--- config.mk ---
export PLATFORM = ihp-sg13g2
export DESIGN_NAME = countdown_timer
export DESIGN_NICKNAME = d
export VERILOG_FILES = /design/src/rtl/countdown_timer.sv
export SDC_FILE = /design/constraint.sdc
export NUM_CORES = 1
export LEC_CHECK = 0
export BUFFER_PORTS_ARGS = -buffer_cell sg13g2_buf_2
export CAP_MARGIN = 20
export CORE_MARGIN = 17
export CORE_UTILIZATION = 55
export CTS_CLUSTER_DIAMETER = 100
export CTS_CLUSTER_SIZE = 4
export DETAILED_ROUTE_END_ITERATION = 8
export GPL_ROUTABILITY_DRIVEN = 0
export PLACE_DENSITY = 0.76
export SYNTH_ARGS = -nofsm -noshare
export SYNTH_HDL_FRONTEND = slang
export SYNTH_SLANG_ARGS = --single-unit
--- constraint.sdc ---
create_clock -name clk -period 2.4 [get_ports clk]
set_clock_uncertainty 0.1 [all_clocks]
set_input_delay 0.72 -clock clk [delete_from_list [all_inputs] [get_ports clk]]
set_output_delay 0.72 -clock clk [all_outputs]
set_load 0.05 [all_outputs]
--- src/rtl/countdown_timer.sv ---
// Hour/minute/second countdown timer. Loads hh:mm:ss, counts down one
// second per TICKS_PER_SEC clocks while running, pulses done on reaching zero.
module countdown_timer #(
  parameter int TICKS_PER_SEC = 100000000
) (
  input  logic       clk,
  input  logic       reset,
  input  logic       load,
  input  logic [5:0] load_hour,
  input  logic [5:0] load_min,
  input  logic [5:0] load_sec,
  input  logic       start,
  input  logic       pause,
  output logic [5:0] hour,
  output logic [5:0] min,
  output logic [5:0] sec,
  output logic       running,
  output logic       done,
  output logic       load_err
);

  localparam int PW = $clog2(TICKS_PER_SEC);
  localparam logic [PW-1:0] TERM = PW'(TICKS_PER_SEC - 1);

  typedef enum logic [1:0] {IDLE, RUN, PAUSED, EXPIRED} state_t;

  state_t        state;
  logic [PW-1:0] presc;
  logic [5:0]    dec_hour, dec_min, dec_sec;
  logic          load_ok, time_zero, dec_zero;

  assign load_ok   = (load_hour <= 6'd23) && (load_min <= 6'd59) && (load_sec <= 6'd59);
  assign time_zero = (hour == 6'd0) && (min == 6'd0) && (sec == 6'd0);
  assign dec_zero  = (dec_hour == 6'd0) && (dec_min == 6'd0) && (dec_sec == 6'd0);

  // Borrow chain for one-second decrement; never evaluated on zero time.
  always_comb begin
    dec_hour = hour;
    dec_min  = min;
    dec_sec  = sec - 6'd1;
    if (sec == 6'd0) begin
      dec_sec = 6'd59;
      dec_min = min - 6'd1;
      if (min == 6'd0) begin
        dec_min  = 6'd59;
        dec_hour = hour - 6'd1;
      end
    end
  end

  // Control FSM, prescaler and time registers. A load strobe (accepted or
  // not) owns the cycle; a rejected load in RUN does not disturb counting.
  always_ff @(posedge clk or posedge reset) begin
    if (reset) begin
      state    <= IDLE;
      presc    <= '0;
      hour     <= 6'd0;
      min      <= 6'd0;
      sec      <= 6'd0;
      running  <= 1'b0;
      done     <= 1'b0;
      load_err <= 1'b0;
    end else begin
      done     <= 1'b0;
      load_err <= load && (state == RUN || !load_ok);
      if (load && load_ok && state != RUN) begin
        hour    <= load_hour;
        min     <= load_min;
        sec     <= load_sec;
        presc   <= '0;
        state   <= IDLE;
        running <= 1'b0;
      end else if (!load && pause && state == RUN) begin
        state   <= PAUSED;
        running <= 1'b0;
      end else if (!load && start && (state == IDLE || state == PAUSED) && !time_zero) begin
        state   <= RUN;
        running <= 1'b1;
      end else if (state == RUN) begin
        if (presc == TERM) begin
          presc <= '0;
          hour  <= dec_hour;
          min   <= dec_min;
          sec   <= dec_sec;
          if (dec_zero) begin
            state   <= EXPIRED;
            running <= 1'b0;
            done    <= 1'b1;
          end
        end else begin
          presc <= presc + 1'b1;
        end
      end
    end
  end

endmodule

After elaboration in Yosys (flattened, before gate mapping)
Cells that the tools add are included.
{ "totals": {"regBits": 50, "input_bits": 23, "out_inout_bits": 21, "elab_cells": 98} }
{ "classes": {"n_addsub": 4, "order_cmp": 3, "n_eq_ne": 6, "mux": 43, "n_reduce_logical": 34} }
{ "ops": {"columns": ["op", "n"], "rows": [
  ["27-bit 2-to-1 mux", 5],
  ["6-bit 2-to-1 mux", 20],
  ["6-bit logical NOT", 6],
  ["27-bit by 1-bit adder with 27-bit output, second input constant", 1],
  ["27-bit equality test, second input constant", 1],
  ["6-bit by 1-bit subtractor with 6-bit output, second input constant", 3],
  ["1-bit logical AND", 14],
  ["6-bit less-or-equal comparator, second input constant", 2],
  ["1-bit 2-to-1 mux", 12],
  ["2-bit 2-to-1 mux", 6],
  ["4-bit nonzero test", 3],
  ["6-bit by 5-bit less-or-equal comparator with 1-bit output, second input constant", 1],
  ["3-bit AND reduction", 2],
  ["2-bit inequality test, second input constant", 2],
  ["4-bit AND reduction", 1],
  ["2-bit nonzero test", 2],
  ["1-bit logical NOT", 3],
  ["2-bit by 1-bit equality test with 1-bit output, second input constant", 1],
  ["2-bit equality test, second input constant", 1],
  ["2-bit logical NOT", 1],
  ["1-bit logical OR", 2],
  ["2-bit by 1-bit inequality test with 1-bit output, second input constant", 1]
]} }

Longest topological paths before layout
Gate-level depths: netlist of the first run.
{ "depth": {"word_depth": 12, "ltp_mapped": 9, "depth_no_buf": 6} }

Least setup slack after synthesis of the first run
OpenSTA, ideal clock, no wires.
{ "synth_timing": {"path_type": "input port to flip-flop", "from": "input load", "to": "register min[2]", "setup_time_ps": 128, "arrival_ps": 1592, "required_ps": 2172, "slack_ps": 580, "cell_stages": 9, "path_buffers": 3, "cell_sequence": "nand2b_1 nor2b_2 a21o_1 buf_1 o21ai_1 buf_2 buf_4 o21ai_1 o21ai_1"} }
{ "synth_via": {"elab_chain_cells": 6, "elab_cells_between_ends": 14, "classes_between": "eq/ne (2); mux (1); reduce/logical (11)"} }
{ "synth_lines": {"columns": ["element", "line", "text"], "rows": [
  ["start, declared", "8", "input logic load,"],
  ["1-bit logical NOT", "73, 76", null],
  ["1-bit logical AND (3 in series)", "76", "end else if (!load && start && (state == IDLE || state == PAUSED) && !time_zero) begin"],
  ["2-bit inequality test (no line)", null, null],
  ["4-bit AND reduction (no line)", null, null],
  ["end signal, assigned", "68", "min <= load_min;"],
  ["end signal, assigned", "83", "min <= dec_min;"],
  ["end, declared", "15", "output logic [5:0] min,"]
]} }
Parallel ways exist; a longest one is shown, timed or not.
A chain may end at the register's enable or synchronous reset.

Worst setup path after layout of the first run
{ "layout_timing": {"from": "register presc[0]", "to": "register presc[26]"} }
{ "layout_via": {"elab_chain_cells": 6, "elab_cells_between_ends": 7, "classes_between": "add/sub (1); eq/ne (1); mux (5)"} }
{ "layout_lines": {"columns": ["element", "line", "text"], "rows": [
  ["start, declared", "28", "logic [PW-1:0] presc;"],
  ["start signal, assigned", "91", "presc <= presc + 1'b1;"],
  ["27-bit by 1-bit adder with 27-bit output or 27-bit equality test (tied branches)", "91, 80", null],
  ["27-bit 2-to-1 mux (*)", "80", "if (presc == TERM) begin"],
  ["27-bit 2-to-1 mux (*)", "79", "end else if (state == RUN) begin"],
  ["27-bit 2-to-1 mux (*)", "76", null],
  ["27-bit 2-to-1 mux (*)", "73", "end else if (!load && pause && state == RUN) begin"],
  ["27-bit 2-to-1 mux (*)", "66", "if (load && load_ok && state != RUN) begin"]
]} }
Mark *: on every way between the ends. The rest lies on a longest branch, timed or not. The select of a mux whose other input is x is not followed.

==> metrics.txt, run 1 <==
status=finished, final reports clean; # Post-CTS Setup Buffers=0; tap cells=0; post-route design area=0.00607 mm2; largest family of logic cells by synthesized area=simple AND/OR/NAND/NOR gates; clock tree root driver cell=buf_4; Worst VDD drop=4.52 mV; vias in the first global route=between 2000 and 3000; Final WS setup=around 0.56 ns; Sink Count=50; final hold violation count=0; Setup violations, final=0; ANT nets after route=0; Die Y=around 130 um; largest net degree at the start of global routing=9; post-synthesis xor/xnor area fraction=about 1.9%; total power per unit cell area=431 mW/mm2; max-cap violation count=0; DR pass1 iterations=4; first-pass GRT wire length=between 15000 and 20000 um; share of layout cells above drive strength 1=between 15 and 20%; Arr. time, crit path=between 1.5 and 2 ns; unrepaired setup endpoints after global routing=no; post-synthesis compound-gate area fraction=between 10% and 20%; Yosys warnings=1; Max Freq=approximately 540 MHz; post-synthesis mux area share=less than 1%; Startpoint Class=flop; delay-heaviest family, CP=simple AND/OR/NAND/NOR gates; initial core utilization=around three fifths; Crit Path Max Fanout=8; row count=25; die area=between 0.015 and 0.02 mm2; total track usage=roughly 8.6%; DP Area=around 0.0059 mm2; GRT overflow=0; NumNets Final=about 460; DP HPWL=between 8000 and 9000 um; Boundary Pins=between 40 and 50; Leakage=228 nW; most frequent cells in the layout=55 x o21ai_1, 50 x dfrbpq_1, 49 x buf_2, 32 x nor2_1, 31 x nand2_1; Buffers on Ports=43; Metal3 routed WL=slightly below 5000 um; initial drt markers=around 180; Place WS=around 0.34 ns; initial antenna violation count=0; Top cell by count, worst path=nand4_1; sequential area share after synthesis=45.0%; Slew @ Worst Pin=0.454 ns; Final TNS setup=0 ns; Chip Width=about 130 um; vias post-DR=2942; synthesized cell area=0.00545 mm2; WP buf/inv=0; Critical Path RT=about 2.4 ns; Antenna Cells=0; Unique masters post-synth=33; Min-Delay Path Class=flop to flop; Avg WL per Cell=24.6 um; Worst Setup End Kind=flop; synthesized flop and latch total=50; Metal2 WL=roughly 5600 um; number of CTS-inserted buffers=9; CP max stage delay=~0.43 ns; Mapped Cells=roughly 370; vias per cell=~6.7; critical path type=flop to flop; WL final=10800 um; CTS tree=done; total core area=~0.0093 mm2; DR WL Metal4=approximately 430 um; Clock Tree Buf Depth=2; H-tree depth=3; DR DRC count=0; slowest CP cell=nand4_1; post-route clock period utilization=about three quarters; total power draw=around 2.6 mW; Clock Latency Late Sink=about 0.24 ns; Tmin final=approximately 1.8 ns; relative slew slack=about 82%; post-cts sizing count=0; max-fanout violation count=0; Slew Limit Fails=0; Post-CTS Hold Buffers=0; most common cell after layout, fill and taps aside=o21ai_1; Area Overhead vs Synth=11.5%; Avg Cell Area, Syn=between 10 and 15 um2; Final Core Density=65.0%; CTS clk-pin slew, worst paths=around 0.05 ns; crit path cell chain=and4_1, nand4_1, nor3_1, nand4_1, nand3b_1, o21ai_1; post-synthesis simple-gate area fraction=between 20% and 30%; syn_nets=390
metal layers:
metal | share of wire, % | global-route usage [%] | vias up
Metal1 | - | - | 1490
Metal2 | 51 | 21.9 | 1359
Metal3 | 45 | 13.4 | 91
Metal4 | 3.9 | 0 | 2
Metal5 | 0.0092 | 0 | -
worst reg2reg max path, stage delays in order (launching register included):
cell and delay, ns:
dfrbpq_1 0.25, and4_1 0.27, nand4_1 0.43, nor3_1 0.30, nand4_1 0.19, nand3b_1 0.14, o21ai_1 0.04
logic make-up after synthesis:
family,Yosys count
xor+xnor,7
flops,50
buf+inv,41
mux,1
compound gates,103
simple gates,165
sequential cells by signal, indices dropped and copies added, names as in the netlist:
signal	count
running	1
state	2
presc	27
min	6
hour	6
sec	6
done	1
load_err	1
cell usage after synthesis:
| cell | instances | area, um2 |
|---|---|---|
| nor2_1 | 32 | 232 |
| xnor2_1 | 3 | 43.5 |
| nor3_2 | 2 | 32.7 |
| inv_1 | 22 | 120 |
| buf_1 | 14 | 102 |
| buf_8 | 2 | 47.2 |
| nor2b_2 | 1 | 12.7 |
| and4_1 | 4 | 58.1 |
| nor3_1 | 15 | 136 |
| or4_1 | 3 | 43.5 |
| nand2_1 | 31 | 225 |
| and3_2 | 1 | 12.7 |
| buf_4 | 2 | 29.0 |
| a221oi_1 | 4 | 58.1 |
| or3_1 | 2 | 25.4 |
| nand3_1 | 19 | 172 |
| and2_1 | 11 | 99.8 |
| nor4_2 | 5 | 109 |
| nand4_1 | 18 | 196 |
| a21o_1 | 6 | 76.2 |
| nor2b_1 | 2 | 18.1 |
| xor2_1 | 4 | 58.1 |
| a21oi_1 | 30 | 272 |
| nor4_1 | 3 | 32.7 |
| buf_2 | 1 | 9.07 |
| and3_1 | 4 | 50.8 |
| o21ai_1 | 55 | 499 |
| or2_1 | 1 | 9.07 |
| nand2b_1 | 7 | 63.5 |
| dfrbpq_1 | 50 | 2450 |
| mux2_1 | 1 | 18.1 |
| nand3b_1 | 4 | 50.8 |
| a22oi_1 | 8 | 86.8 |
stage by stage:
step,hold WS (ns),cells
after global placement,0.190,425
after CTS,0.207,440
after global routing,0.218,440
after detailed placement,0.193,425
after floorplan,0.170,367
final,0.202,440
final cells by class:
| cell class | count | area (um2) |
|---|---|---|
| Timing Repair Buffer | 77 | 648 |
| Sequential cell | 50 | 2450 |
| Inverter | 22 | 120 |
| Clock inverter | 6 | 32.7 |
| Multi-Input combinational cell | 276 | 2690 |
| Fill cell | 493 | 3270 |
| Clock buffer | 9 | 131 |
power breakdown:
part | switching (mW) | internal, mW
Combinational | 0.552 | 0.250
Sequential | 0.115 | 1.36
Clock | 0.196 | 0.146
path summary, 6_finish.rpt:
kind	start	endpoint	slack, ns	cells after the start
max in group asynchronous	reset	presc[22]	0.97	4
hold / removal	presc[7]	presc[7]	0.20	1
setup / recovery	presc[0]	presc[26]	0.56	6
hold reg to reg	presc[7]	presc[7]	0.20	1
min in group asynchronous	reset	presc[1]	0.75	2
setup reg to reg	presc[0]	presc[26]	0.56	6
(Power assumes the default switching activity.)
==> run 2, diff against run 1 <==
--- a/config.mk
+++ b/config.mk
@@ -5,6 +5,7 @@
 export SDC_FILE = /design/constraint.sdc
 export NUM_CORES = 1
 export LEC_CHECK = 0
+export ABC_AREA = 1
 export BUFFER_PORTS_ARGS = -buffer_cell sg13g2_buf_2
 export CAP_MARGIN = 20
 export CORE_MARGIN = 17
@@ -13,7 +14,7 @@
 export CTS_CLUSTER_SIZE = 4
 export DETAILED_ROUTE_END_ITERATION = 8
 export GPL_ROUTABILITY_DRIVEN = 0
-export PLACE_DENSITY = 0.76
+export PLACE_DENSITY = 0.77
 export SYNTH_ARGS = -nofsm -noshare
 export SYNTH_HDL_FRONTEND = slang
 export SYNTH_SLANG_ARGS = --single-unit
==> constraint.sdc (replaced) <==
create_clock -name clk -period 1.8 [get_ports clk]
set_clock_uncertainty 0.1 [all_clocks]
set_input_delay 0.54 -clock clk [delete_from_list [all_inputs] [get_ports clk]]
set_output_delay 0.54 -clock clk [all_outputs]
set_load 0.05 [all_outputs]
==> metrics.txt, run 2 <==
status=complete, but fails checks; failing checks=negative setup slack; Chip Width=130 um; Area Overhead vs Synth=31.5%; Die Y=~130 um; Post-synth top cells=59 x nand2_1, 56 x inv_1, 50 x dfrbpq_1; Clock Latency Late Sink=roughly 0.24 ns; most common cell after layout, fill and taps aside=buf_1; largest net degree at the start of global routing=9; critical path type=flop to flop; H-tree depth=3; Setup violations, final=11; crit path cell chain=nor2_2, nand4_1, buf_1, buf_1, buf_1, xnor2_1, and2_1, nand4_1, nor2_1, nand2_1, nor2b_1, nand3_1, inv_1, nand2_2, buf_1, a21oi_2; sequential area share after synthesis=48.1%; DR DRC count=0; max-fanout violation count=0; Sink Count=50; DR pass1 iterations=4; Buffers on Ports=between 40 and 50; Mapped Cells=372; Arr. time, crit path=between 1.5 and 2 ns; WP buf/inv=5; max-cap violation count=0; syn_nets=395; initial core utilization=about three fifths; Inst Count DP=between 400 and 500; Place WS=-0.0627 ns; Sw Pwr=roughly 1.5 mW; synthesized flop and latch total=50; largest cells by area after synthesis=dfrbpq_1 48%, nand2_1 8.4%, nor2_1 6.1%, a21oi_1 6.1%, o21ai_1 6.1%; CP max stage delay=0.19 ns; Startpoint Class=flop; CTS tree=done; ANT nets after route=0; Leakage=~170 nW; vias post-DR=3017; Worst VDD drop=a little over 7 mV; Reg with most FFs=presc; Post-CTS Hold Buffers=0; synthesized cell area=0.00509 mm2; Logic pwr share=~38%; Max Freq=about 520 MHz; Clock Tree Buf Depth=2; Final WS setup=-0.112 ns; final hold violation count=0; cell with the most instances after synthesis=nand2_1; final std cells w/o fill=around 530; unrepaired setup endpoints after global routing=yes; slowest CP cell=dfrbpq_2; Int Pwr=2.74 mW; post-route clock period utilization=106%; Antenna Cells=0; first-pass GRT wire length=17300 um; Avg WL per Cell=~21 um; Tmin final=roughly 1.9 ns; share of layout cells above drive strength 1=between 20 and 25%; most frequent cells in the layout=85 x buf_1, 56 x inv_1, 56 x buf_2, 49 x nand2_1, 44 x dfrbpq_1; Crit Path Max Fanout=3; total track usage=between 8 and 9%; total core area=a little under 0.009 mm2; CTS clk-pin slew, worst paths=approximately 0.05 ns; die area=around 0.017 mm2; Reg power frac=between 50% and 60%; tap cells=0; Clk pwr share=approximately a tenth; Unique masters post-synth=24; Top cell by count, worst path=buf_1; clock tree root driver cell=buf_4; # fillers=between 300 and 400; delay-heaviest family, CP=simple AND/OR/NAND/NOR gates; vias per cell=~5.7; Critical Path RT=roughly 1.8 ns; number of CTS-inserted buffers=9; NumNets Final=approximately 550; row count=24; max reg flops=27; leading area contributor after synthesis=dfrbpq_1; Slew @ Worst Pin=~0.26 ns; Synth top area share=about half; GRT overflow=0; Boundary Pins=between 40 and 50; initial drt markers=162; WL final=11100 um; Yosys warnings=1; vias in the first global route=approximately 2900; Slew Limit Fails=0; Min-Delay Path Class=flop to flop; total power per unit cell area=~630 mW/mm2; relative slew slack=89.6%; Worst Setup End Kind=flop; DP HPWL=8180 um; prevailing post-synth register cell=dfrbpq_1; initial antenna violation count=0; Avg Cell Area, Syn=13.7 um2; Sw Ratio=a little over a third
[run 2: kinds of logic after synthesis]
| logic type | synth area share [%] |
|---|---|
| simple gates | 29.0 |
| compound gates | 13.6 |
| buf+inv | 7.31 |
| flops | 48.1 |
| xor+xnor | 2.00 |
[run 2: final cells by class]
| type | count | area [um2] | share of cell area, % |
|---|---|---|---|
| timing repair buffer | 151 | 1350 | 20.2 |
| sequential | 50 | 2460 | 36.8 |
| clock buffer | 9 | 131 | 1.95 |
| multi-input combinational | 257 | 2400 | 35.9 |
| inverter | 56 | 316 | 4.72 |
| clock inverter | 6 | 32.7 | 0.488 |
[run 2: what timing repair did]
action,in CTS,in global routing
resized for setup,8,41
endpoints found under the setup margin,15,37
pin swaps,11,19
setup buffers,16,22
gates cloned,0,0
[run 2: layer usage]
layer	share of wire [%]	vias up	track usage [%]	wire length, um
Metal2	53	1367	23.7	5960
Metal5	0	-	0	0
Metal3	43	78	12.9	4770
Metal1	-	1572	-	-
Metal4	3.7	0	0.110	409
[run 2: through the flow]
step / power (mW) / instance area [um2] / TNS [ns] / utilization (%) / hold WS (ns)
6_report: 4.21 / 6690 / -0.658 / 77.2 / 0.200
5_1_grt: 4.44 / 6690 / -3.47 / 77.2 / 0.219
4_1_cts: 4.11 / 6380 / -0.0138 / 73.6 / 0.201
3_5_place_dp: 3.66 / 6080 / -0.722 / 70.1 / 0.186
3_3_place_gp: 3.61 / 6080 / -0.0524 / 70.1 / 0.180
2_1_floorplan: 3.13 / 5120 / -1.36 / - / 0.168
[run 2: final timing paths]
| path | slack, ns | from | depth (start not counted) | end |
|---|---|---|---|---|
| setup / recovery | -0.11 | sec[0] | 16 | done |
| hold / removal | 0.20 | presc[14] | 2 | presc[14] |
| setup reg to reg | -0.11 | sec[0] | 16 | done |
| hold reg to reg | 0.20 | presc[14] | 2 | presc[14] |
| max in group asynchronous | 0.67 | reset | 4 | presc[22] |
| min in group asynchronous | 0.54 | reset | 2 | hour[2] |
[run 2: power by group through the flow]
stage | Sequential (mW) | Clock (mW) | Combinational [mW]
2_1_floorplan | 2.50 | 0 | 0.627
6_report | 2.18 | 0.447 | 1.59
3_5_place_dp | 2.18 | 0 | 1.48
4_1_cts | 2.17 | 0.452 | 1.49
3_3_place_gp | 2.17 | 0 | 1.44
5_1_grt | 2.21 | 0.496 | 1.73
[run 2: worst reg2reg max path, stage delays in order, from the launching register on]
cell      delay [ns]
dfrbpq_2        0.19
nor2_2          0.07
nand4_1         0.18
buf_1           0.12
buf_1           0.06
buf_1           0.09
xnor2_1         0.11
and2_1          0.11
nand4_1         0.13
nor2_1          0.09
nand2_1         0.06
nor2b_1         0.06
nand3_1         0.13
inv_1           0.08
nand2_2         0.07
buf_1           0.08
a21oi_2         0.06
==> run 3, diff against run 2 <==
--- a/config.mk
+++ b/config.mk
@@ -14,7 +14,7 @@
 export CTS_CLUSTER_SIZE = 4
 export DETAILED_ROUTE_END_ITERATION = 8
 export GPL_ROUTABILITY_DRIVEN = 0
-export PLACE_DENSITY = 0.77
+export PLACE_DENSITY = 0.86
 export SYNTH_ARGS = -nofsm -noshare
 export SYNTH_HDL_FRONTEND = slang
 export SYNTH_SLANG_ARGS = --single-unit
==> constraint.sdc (replaced) <==
create_clock -name clk -period 1.8 [get_ports clk]
set_clock_uncertainty 0.1 [all_clocks]
set_input_delay 0.27 -clock clk [delete_from_list [all_inputs] [get_ports clk]]
set_output_delay 0.27 -clock clk [all_outputs]
set_load 0.05 [all_outputs]
==> metrics.txt, run 3 (same netlist as run 2, synthesis figures left out) <==
clock tree root driver cell=buf_4; max-fanout violation count=0; first-pass GRT wire length=roughly 16000 um; number of CTS-inserted buffers=9; total power draw=a little over 4 mW; share of layout cells above drive strength 1=19.6%; Antenna Cells=0; Metal2 usage=between 20% and 30%; Final TNS setup=-0.589 ns; status=complete, but fails checks; CTS clk-pin slew, worst paths=~0.05 ns; Clock Latency Late Sink=0.23 ns; Chip Width=roughly 130 um; final hold violation count=0; total track usage=under 10%; Clock Tree Buf Depth=2; Reg with most FFs=presc; critical path type=flop to flop; max reg flops=27; DP HPWL=about 7800 um; Critical Path RT=1.81 ns; Crit Path Max Fanout=4; most frequent cells in the layout=62 x buf_1, 60 x inv_1, 52 x nand2_1, 52 x buf_2, 44 x dfrbpq_1; Min-Delay Path Class=input port to flop; Logic pwr share=35.6%; vias post-DR=2931; Final WS setup=-0.123 ns; Tmin final=roughly 1.9 ns; crit path cell chain=inv_1, nand4_1, buf_2, nor3_2, nand4_1, nor3_2, nand3_1, nor3_2, buf_1, nand3_1, buf_4, buf_1, nand2_2, nand3_1, o21ai_1; Setup violations, final=8; DR WL Metal4=619 um; Area Overhead vs Synth=22.6%; CTS tree=done; Metal3 routed WL=between 4000 and 5000 um; unrepaired setup endpoints after global routing=yes; Boundary Pins=44; failing checks=negative setup slack; DR DRC count=0; Max Freq=around 520 MHz; WL final=between 10000 and 15000 um; Avg WL per Cell=just over 20 um; grt peak-use layer=Metal2; H-tree depth=3; Worst VDD drop=between 6 and 7 mV; vias in the first global route=between 2000 and 3000; row count=24; largest net degree at the start of global routing=9; NumNets Final=about 510; Worst Setup End Kind=flop; post-route design area=0.00624 mm2; Arr. time, crit path=1.93 ns; DP Area=just under 0.006 mm2; initial drt markers=around 170; ANT nets after route=0; Reg power frac=a little over half; Sw Ratio=between 30 and 40%; Die Y=roughly 130 um; total power per unit cell area=653 mW/mm2; total core area=roughly 0.0087 mm2; max-cap violation count=0; Place WS=-0.0586 ns; post-route clock period utilization=107%; vias per cell=5.93; Sw Pwr=roughly 1.4 mW; Slew Limit Fails=0; R2R setup slack=-0.12 ns; DR pass1 iterations=4; Final Core Density=72.0%; die area=0.0169 mm2; Metal3 usage=between 10% and 20%; initial core utilization=approximately three fifths; final std cells w/o fill=~500; Clk pwr share=between 10% and 20%; CP max stage delay=~0.20 ns; GR Util Metal4=0%; Leakage=187 nW; Startpoint Class=flop; Slew @ Worst Pin=~0.28 ns; final hold slack=0.0838 ns; Metal2 WL=approximately 5300 um; relative slew slack=around 89%; slowest CP cell=dfrbpq_2; Sink Count=50; tap cells=0; GRT overflow=0; most common cell after layout, fill and taps aside=buf_1; Inst Count DP=452; Buffers on Ports=43; Int Pwr=2.66 mW; initial antenna violation count=0
[run 3: layout make-up]
cell class / instances / area [um2]
sequential: 50 / 2460
clock inverter: 6 / 32.7
timing repair buffer: 116 / 951
multi-input combinational: 257 / 2360
fill: 398 / 2430
inverter: 56 / 308
clock buffer: 9 / 131
[run 3: path summary, 6_finish.rpt]
kind | startpoint | endpoint | cells after the start
worst min-delay path | pause | done | 2
max in group asynchronous | reset | load_err | 4
worst max register to register | sec[3] | hour[5] | 15
worst min register to register | presc[24] | presc[24] | 2
min in group asynchronous | reset | presc[2] | 2
worst max-delay path | sec[3] | hour[5] | 15
[run 3: power by group through the flow]
stage / registers, mW / logic (mW) / clock network (mW)
global route: 2.22 / 1.59 / 0.479
detailed placement: 2.20 / 1.38 / 0
CTS: 2.18 / 1.40 / 0.440
finish: 2.19 / 1.45 / 0.431
floorplan: 2.50 / 0.627 / 0
global placement: 2.19 / 1.35 / 0
[run 3: routing by layer]
layer	vias up	part of all wire, %
Metal3	129	41
Metal4	0	6.1
Metal2	1296	53
Metal5	-	0
Metal1	1506	-
[run 3: critical path: cells and delay by family, from the launching register on]
| kind | cells | cell delay (ns) |
|---|---|---|
| DFF | 1 | 0.20 |
| buffers and inverters | 5 | 0.44 |
| AOI/OAI and AO/OA | 1 | 0.05 |
| and+or+nand+nor | 9 | 1.01 |
[run 3: repair_timing]
| item | in CTS | in global routing |
|---|---|---|
| pin swaps | 3 | 16 |
| hold endpoints to repair | 0 | 0 |
| hold buffers | 0 | 0 |
| setup buffers | 2 | 26 |
| gates resized for setup | 3 | 22 |
| endpoints found under the setup margin | 11 | 30 |
